===== config.mk =====
export PLATFORM = ihp-sg13g2
export DESIGN_NAME = multi_debounce_pulse
export DESIGN_NICKNAME = d
export VERILOG_FILES = /design/src/rtl/multi_debounce_pulse.sv
export SDC_FILE = /design/constraint.sdc
export NUM_CORES = 1
export LEC_CHECK = 0
export ABC_AREA = 1
export BUFFER_PORTS_ARGS = -buffer_cell sg13g2_buf_4
export CAP_MARGIN = 20
export CELL_PAD_IN_SITES_DETAIL_PLACEMENT = 1
export CELL_PAD_IN_SITES_GLOBAL_PLACEMENT = 1
export CORE_UTILIZATION = 35
export CTS_BUF_LIST = sg13g2_buf_4
export CTS_CLUSTER_DIAMETER = 60
export CTS_CLUSTER_SIZE = 4
export DETAILED_ROUTE_END_ITERATION = 10
export GPL_TIMING_DRIVEN = 0
export PLACE_DENSITY_LB_ADDON = 0.1
export RECOVER_POWER = 50
export SYNTH_ARGS = -nofsm -noshare
export SYNTH_HDL_FRONTEND = slang
export SYNTH_SLANG_ARGS = --single-unit

===== constraint.sdc =====
create_clock -name clk -period 1.3 [get_ports clk]
set_clock_uncertainty 0.05 [all_clocks]
set_input_delay 0.195 -clock clk [delete_from_list [all_inputs] [get_ports clk]]
set_output_delay 0.195 -clock clk [all_outputs]
set_load 0.1 [all_outputs]

===== src/rtl/multi_debounce_pulse.sv =====
`default_nettype none
// ============================================================================
// Module      : multi_debounce_pulse
// Description : Multi-channel button debouncer with edge pulses.  All logic
//               runs on clk.  A divided clock-enable ("tick") paces the
//               stability counters, so every pulse is exactly one clk wide.
//               Optional auto-repeat is enabled by defining the macro
//               AUTOREPEAT_EN.
// Ports       :
//   clk          in   1         system clock, posedge
//   reset_n      in   1         asynchronous active-low reset
//   button       in   CHANNELS  raw asynchronous buttons, active high
//   tick         out  1         one-clk debounce-tick strobe
//   level        out  CHANNELS  debounced button state
//   rise         out  CHANNELS  one-clk pulse on 0->1 (or on auto-repeat)
//   fall         out  CHANNELS  one-clk pulse on 1->0
//   repeat_flag  out  CHANNELS  one-clk pulse marking an auto-repeat rise
//                               (constant 0 without AUTOREPEAT_EN)
// Revision    : 1.0  initial release
// ============================================================================
module multi_debounce_pulse #(
  parameter int CHANNELS     = 4,
  parameter int CLK_DIV      = 124,
  parameter int STABLE_TICKS = 8,
  parameter int SYNC_STAGES  = 2,
  parameter int HOLD_TICKS   = 250,
  parameter int REPEAT_TICKS = 50
) (
  input  logic                clk,
  input  logic                reset_n,
  input  logic [CHANNELS-1:0] button,
  output logic                tick,
  output logic [CHANNELS-1:0] level,
  output logic [CHANNELS-1:0] rise,
  output logic [CHANNELS-1:0] fall,
  output logic [CHANNELS-1:0] repeat_flag
);

  localparam int c_DIV_W = (CLK_DIV > 1) ? $clog2(CLK_DIV) : 1;
  localparam int c_CNT_W = $clog2(STABLE_TICKS + 1);

  localparam logic [c_DIV_W-1:0] c_DIV_LAST = c_DIV_W'(CLK_DIV - 1);
  localparam logic [c_CNT_W-1:0] c_CNT_LAST = c_CNT_W'(STABLE_TICKS - 1);

`ifdef AUTOREPEAT_EN
  localparam int c_RCNT_MAX = (HOLD_TICKS > REPEAT_TICKS) ? HOLD_TICKS : REPEAT_TICKS;
  localparam int c_RCNT_W   = $clog2(c_RCNT_MAX + 1);

  localparam logic [c_RCNT_W-1:0] c_HOLD   = c_RCNT_W'(HOLD_TICKS);
  localparam logic [c_RCNT_W-1:0] c_REPEAT = c_RCNT_W'(REPEAT_TICKS);
`endif

  // Elaboration-time sanity check of the configuration.
  if (CLK_DIV < 2 || STABLE_TICKS < 1 || SYNC_STAGES < 2 ||
      HOLD_TICKS < 1 || REPEAT_TICKS < 1) begin : g_param_check
    $error("multi_debounce_pulse: illegal parameter combination");
  end

  // --------------------------------------------------------------------------
  // Tick divider.  r_tick is registered, so it is high in the cycle after
  // r_div reaches CLK_DIV-1; the first tick lands CLK_DIV cycles after reset.
  // --------------------------------------------------------------------------
  logic [c_DIV_W-1:0] r_div;
  logic               r_tick;

  always_ff @(posedge clk or negedge reset_n) begin
    if (!reset_n) begin
      r_div  <= '0;
      r_tick <= 1'b0;
    end else begin
      r_tick <= (r_div == c_DIV_LAST);
      if (r_div == c_DIV_LAST) begin
        r_div <= '0;
      end else begin
        r_div <= r_div + 1'b1;
      end
    end
  end

  assign tick = r_tick;

  // --------------------------------------------------------------------------
  // Per-channel synchroniser, stability counter and pulse generation.
  // --------------------------------------------------------------------------
  for (genvar i = 0; i < CHANNELS; i++) begin : g_ch
    logic [SYNC_STAGES-1:0] r_sync;
    logic [c_CNT_W-1:0]     r_cnt;
    logic                   r_level;
    logic                   r_rise;
    logic                   r_fall;
    logic                   w_s;
    logic                   w_qual;
    logic                   w_rep_now;

    assign w_s = r_sync[SYNC_STAGES-1];

    // The synchronised input has disagreed with level for STABLE_TICKS
    // consecutive ticks: level flips on this edge.
    assign w_qual = r_tick && (w_s != r_level) && (r_cnt == c_CNT_LAST);

    always_ff @(posedge clk or negedge reset_n) begin
      if (!reset_n) begin
        r_sync  <= '0;
        r_cnt   <= '0;
        r_level <= 1'b0;
        r_rise  <= 1'b0;
        r_fall  <= 1'b0;
      end else begin
        r_sync <= {r_sync[SYNC_STAGES-2:0], button[i]};
        // Pulses default low so each assertion lasts exactly one clk.
        r_rise <= (w_qual && w_s) || w_rep_now;
        r_fall <= w_qual && !w_s;
        if (r_tick) begin
          if (w_s == r_level) begin
            r_cnt <= '0;
          end else if (r_cnt == c_CNT_LAST) begin
            r_level <= w_s;
            r_cnt   <= '0;
          end else begin
            r_cnt <= r_cnt + 1'b1;
          end
        end
      end
    end

    assign level[i] = r_level;
    assign rise[i]  = r_rise;
    assign fall[i]  = r_fall;

`ifdef AUTOREPEAT_EN
    // Auto-repeat: r_rcnt counts ticks while level is high.  r_held marks
    // that the initial HOLD_TICKS interval has elapsed, after which the
    // shorter REPEAT_TICKS interval applies.
    logic [c_RCNT_W-1:0] r_rcnt;
    logic [c_RCNT_W-1:0] w_rcnt_inc;
    logic [c_RCNT_W-1:0] w_rep_target;
    logic                r_held;
    logic                r_rep;

    assign w_rcnt_inc   = r_rcnt + 1'b1;
    assign w_rep_target = r_held ? c_REPEAT : c_HOLD;

    // A qualifying fall on the same tick suppresses the repeat.
    assign w_rep_now = r_tick && r_level && !w_qual && (w_rcnt_inc == w_rep_target);

    always_ff @(posedge clk or negedge reset_n) begin
      if (!reset_n) begin
        r_rcnt <= '0;
        r_held <= 1'b0;
        r_rep  <= 1'b0;
      end else begin
        r_rep <= w_rep_now;
        // w_qual covers both the rising edge (level still 0 here) and a fall.
        if (!r_level || w_qual) begin
          r_rcnt <= '0;
          r_held <= 1'b0;
        end else if (w_rep_now) begin
          r_rcnt <= '0;
          r_held <= 1'b1;
        end else if (r_tick) begin
          r_rcnt <= w_rcnt_inc;
        end
      end
    end

    assign repeat_flag[i] = r_rep;
`else
    assign w_rep_now      = 1'b0;
    assign repeat_flag[i] = 1'b0;
`endif
  end

endmodule
`default_nettype wire


==> metrics.yaml, run 1 <==
status: "finished clean"
ys_warn_count: 1
startpoint: "tick$_DFF_PN0_"
yosysSeqAreaShare_pct: 65.97
cts.sinks: 44
r2r-end: "g_ch[1].r_cnt[1]$_DFFE_PN0P_"
worstSetupPathType: "flop to flop"
ys_ff_latch: 44
rows: 25
start_util_pct: 36.02
start_kind: "flop"
grt_pass1_vias: 1312
cp-endpoint: "g_ch[1].r_cnt[1]$_DFFE_PN0P_"
vias: 1226
worst_pin_slew_ps: 234.2
wirelength_um: 5057
drive_gt1_share_pct: 10.00
via_per_inst: 5.330
period_needed_ps: 1002
drc: 0
synth_area_mm2: 0.003268
holdWs_ps: 146.7
grt_pass1_wl_um: 8330
worstSetupEndpointType: "flop"
slew_headroom_pct: 90.66
wl_per_cell_um: 21.99
clkLatencyLatePin_ps: 230
cts_made_buffers: 9
rrSetupSlack_ps: 300
r2r-start: "tick$_DFF_PN0_"
avgSynthCellArea_um2: 17.86
drt.antenna.violating_nets: 0
ir_worst_vdd_uv: 4737
finalWeightedCongestion: 0.4375
fin_nets: 234
hold_path.class: "flop to flop"
hold_viol_final: 0
antenna_found_initial: 0
clk_pin_slew_ps: 50
io_pins: 23
cp_max_fo: 8
fin_setup_tns_ps: 0
power.density_mw_per_mm2: 640.5
post-cts-setup-buffers: 0
fp.dieH_um: 131.6
cts_root_buf: "buf_4"
utilization_pct: 42.26
die_w_um: 131.6
drt_iter0_markers: 56
firstDrtPassIters: 4
synth_cell_types: 15
reg2reg_depth: 5
synth_cells: 183
grt_setup_unrepaired: "no"
antenna_cells: 0
total_leakage_power_nw: 323.8
h-tree-depth: 3
final-setup-viol-count: 0
area_delta_synth_final_pct: 17.32
drv_fanout: 0
required_ps: 1360
dpl.hpwl_um: 3852
finalPower_w: 0.002456
cts_hold_buf: 4
finalMaxSlewViolations: 0
coreArea_mm2: 0.009072
grt_max_degree: 9
worst_ep_arrival_time_ps: 1060
clockBufferDepth: 2
cap_viol_max_count: 0
cts_resized: 0
hold_path_depth: 0
fin_crit_sh_pct: 77.09
port_buffers: 18
fmax_ghz: 0.9978
taps: 0
dieArea_mm2: 0.01733
grt_overflow: 0
grt_usage_pct: 4.459
tritoncts: "built"
[worst min-delay path by stage]
stage | from | to | slack (ps)
3_5_place_dp | g_ch[1].r_sync[0]$_DFF_PN0_ | g_ch[1].r_sync[1]$_DFF_PN0_ | 130
2_1_floorplan | g_ch[0].r_sync[0]$_DFF_PN0_ | g_ch[0].r_sync[1]$_DFF_PN0_ | 130
6_report | g_ch[2].r_sync[0]$_DFF_PN0_ | g_ch[2].r_sync[1]$_DFF_PN0_ | 150
4_1_cts | g_ch[1].r_sync[0]$_DFF_PN0_ | g_ch[1].r_sync[1]$_DFF_PN0_ | 150
3_3_place_gp | g_ch[0].r_sync[0]$_DFF_PN0_ | g_ch[0].r_sync[1]$_DFF_PN0_ | 130
5_1_grt | g_ch[0].r_sync[0]$_DFF_PN0_ | g_ch[0].r_sync[1]$_DFF_PN0_ | 150
[synthesized netlist by cell type (all sizes together)]
| cell | instances | area share [%] |
|---|---|---|
| buf | 18 | 4.0 |
| nand4 | 5 | 1.7 |
| nand2 | 24 | 5.3 |
| dfrbpq | 44 | 66 |
| nor2 | 13 | 2.9 |
| tielo | 1 | 0.22 |
| nand3 | 15 | 4.2 |
| nor3 | 3 | 1.1 |
| o21ai | 4 | 1.1 |
| xor2 | 5 | 2.2 |
| nor2b | 6 | 1.7 |
| a22oi | 4 | 1.3 |
| inv | 27 | 4.5 |
| a21oi | 14 | 3.9 |
[report_power, final]
group,switching (W),internal (W),total [W]
logic,0.0000506,0.0000204,0.0000710
clock network,0.000301,0.000264,0.000565
registers,0.00000385,0.00182,0.00182
[worst max-delay path, cell delays in order, from the launching register on]
cell and delay [ps]:
dfrbpq_1 220, buf_1 130, buf_1 190, nand3_1 170, o21ai_1 80, a21oi_1 50
[placed cells by master (no fill, tap or decap), drive strengths merged]
cell type    instances
nand4                5
xor2                 5
nor3                 3
dlygate4sd3          4
buf                 49
nor2                13
dlygate4sd2          5
tielo                4
nand3               15
nor2b                6
o21ai                4
dfrbpq              44
a22oi                4
inv                 31
nand2               24
a21oi               14
[layer usage]
layer	global-route usage [%]	vias to the layer above	share of wire, %	wire [µm]
Metal2	12.65	523	63	3202
Metal5	0	-	0	0
Metal3	5.935	9	35	1787
Metal4	0.1632	0	1.3	67
Metal1	-	694	-	-
[through the flow]
step / instances / instance area, µm² / setup slack [ps]
floorplan: 186 / 3290 / 124.9
global placement: 204 / 3551 / 419.9
detailed placement: 213 / 3616 / 301.1
CTS: 230 / 3834 / 284.2
global route: 230 / 3834 / 197.9
finish: 230 / 3834 / 297.8
[cell type report]
| type | instances | area (µm²) |
|---|---|---|
| Clock inverter | 4 | 21.77 |
| Sequential cell | 44 | 2156 |
| Timing Repair Buffer | 31 | 391.9 |
| Clock buffer | 9 | 130.6 |
| Multi-Input combinational cell | 93 | 827.4 |
| Inverter | 27 | 147.0 |
| Fill cell | 619 | 5238 |
| Tie cell | 4 | 29.03 |
| Buffer | 18 | 130.6 |
[sequential cells by signal, summed over array words and instances (netlist names)]
name and cells:
g_ch.r_rise 4, g_ch.r_cnt 16, tick 1, g_ch.r_sync 8
r_div 7, g_ch.r_fall 4, g_ch.r_level 4
[kinds of logic after synthesis]
group	count (synthesis)	share of synthesized area (%)
other	1	0.2221
buffers and inverters	45	8.496
AND/OR/NAND/NOR	66	16.77
XOR/XNOR	5	2.221
AO/OA/AOI/OAI	22	6.325
flip-flops	44	65.97
(Power assumes the default switching activity.)
==> inputs of run 2 (changes only) <==
Clock period 1.3 ns to 0.8 ns, I/O delays scaled along.
==> metrics.yaml, run 2 (synthesis results as in run 1) <==
status: "finished with violations"
violations: "setup timing"
slew_headroom_pct: 90.61
holdWs_ps: 146.2
final_cell_mix: "37 x buf_1, 28 x inv_1, 25 x dfrbpq_1"
grt_overflow: 0
die_w_um: 131.6
clkLatencyLatePin_ps: 220
cap_viol_max_count: 0
worstSetupEndpointType: "flop"
final_common_cell: "buf_1"
hold_path.class: "flop to flop"
fmax_ghz: 1.095
tritoncts: "built"
area_delta_synth_final_pct: 35.54
fp.dieH_um: 131.6
finalPower_w: 0.004017
dpl.hpwl_um: 4020
ir_worst_vdd_uv: 4348
cts_root_buf: "buf_4"
grt_usage_pct: 4.775
worst_ep_arrival_time_ps: 950
min_to: "g_ch[1].r_sync[1]$_DFF_PN0_"
drc: 0
rows: 25
period_needed_ps: 913.2
grt_pass1_wl_um: 9237
largest-register: "g_ch.r_cnt"
place_ws_ps: -140.1
reg2reg_depth: 4
drt_iter0_markers: 78
cts_made_buffers: 9
wl_per_cell_um: 23.23
port_buffers: 18
dr_wl_metal3_um: 2042
final-setup-viol-count: 16
h-tree-depth: 3
largest_reg_flops: 16
wl_metal2_um: 3749
path_cells: "xor2_1, nand3_1, buf_1, nor2_1"
via_per_inst: 5.425
start_util_pct: 36.02
antenna_cells: 0
antenna_found_initial: 0
r2r-end: "g_ch[1].r_fall$_DFF_PN0_"
reg_top3: "g_ch.r_cnt x16, g_ch.r_sync x8, r_div x7"
dieArea_mm2: 0.01733
worst_pin_slew_ps: 235.4
taps: 0
grt_setup_unrepaired: "yes"
required_ps: 840
worstSetupPathType: "flop to flop"
wirelength_um: 5854
power.density_mw_per_mm2: 907.1
finalMaxSlewViolations: 0
drt.antenna.violating_nets: 0
start_kind: "flop"
final-instance-count-excl-fill: 252
firstDrtPassIters: 4
vias: 1367
place_area_mm2: 0.003656
clockBufferDepth: 2
wl_metal4_um: 62
io_pins: 23
total_leakage_power_nw: 299.3
clk_pin_slew_ps: 40
fin_nets: 256
place_inst: 213
rrSetupSlack_ps: -110
hold_viol_final: 0
cp_max_fo: 4
cts.sinks: 44
grt_max_degree: 9
finalInstanceArea_mm2: 0.004429
crit_slowest_cell: "dfrbpq_2"
fin_crit_sh_pct: 114.2
min-delay-start: "g_ch[1].r_sync[0]$_DFF_PN0_"
max_stage_delay_ps: 210
routed.top_layer: "Metal4"
hold_path_depth: 0
coreArea_mm2: 0.009072
finalWeightedCongestion: 0.4520
drive_gt1_share_pct: 30.16
grt_pass1_vias: 1469
drv_fanout: 0
r2r-start: "g_ch[1].r_level$_DFFE_PN0P_"
layout_setup_ws_ps: -113.2
[run 2: repair_timing]
item	4_1_cts	5_1_grt
hold buffers	4	0
hold endpoints to repair	4	0
setup buffers	12	15
pin swaps	15	23
gates resized for setup	47	20
setup endpoints to repair	47	42
[run 2: worst max-delay path by stage]
stage               slack [ps]  cells after the start                            to                        start
finish                    -110                      4      g_ch[1].r_fall$_DFF_PN0_  g_ch[1].r_level$_DFFE_PN0P_
global route              -170                      4      g_ch[1].r_fall$_DFF_PN0_  g_ch[1].r_level$_DFFE_PN0P_
CTS                        -30                      4  g_ch[2].r_cnt[1]$_DFFE_PN0P_  g_ch[2].r_level$_DFFE_PN0P_
detailed placement        -140                      3   g_ch[0].r_sync[0]$_DFF_PN0_                      reset_n
global placement           -80                      3      g_ch[0].r_fall$_DFF_PN0_  g_ch[0].r_sync[1]$_DFF_PN0_
floorplan                  -40                      5   g_ch[1].r_level$_DFFE_PN0P_               tick$_DFF_PN0_
[run 2: per-layer routing]
layer | global-route usage, % | vias up
Metal1 | - | 739
Metal2 | 13.55 | 610
Metal3 | 6.484 | 18
Metal4 | 0 | 0
Metal5 | 0 | -
[run 2: through the flow]
| step | setup TNS, ps | utilization, % |
|---|---|---|
| after global routing | -1790 | 48.82 |
| final | -359.0 | 48.82 |
| after floorplan | -584.1 | - |
| after CTS | -145.5 | 46.58 |
| after global placement | -303.7 | 39.58 |
| after detailed placement | -4701 | 40.30 |
[run 2: worst max-delay path, delay by kind of cell (launching register included)]
| kind | cells | cell delay (ps) |
|---|---|---|
| simple gates | 2 | 230 |
| flops | 1 | 210 |
| xor+xnor | 1 | 190 |
| buf+inv | 1 | 100 |
[run 2: power breakdown]
part           switching, W  internal, W
Sequential       0.00000533      0.00296
Combinational     0.0000911    0.0000423
Clock              0.000488     0.000428
Total              0.000585      0.00343
[run 2: area by class of cell]
class | instances | area [µm²]
Multi-Input combinational cell | 93 | 905.4
Inverter | 27 | 156.0
Buffer | 13 | 177.8
Tie cell | 4 | 29.03
Timing Repair Buffer | 58 | 818.3
Clock buffer | 9 | 130.6
Sequential cell | 44 | 2190
Clock inverter | 4 | 21.77
Fill cell | 596 | 4643
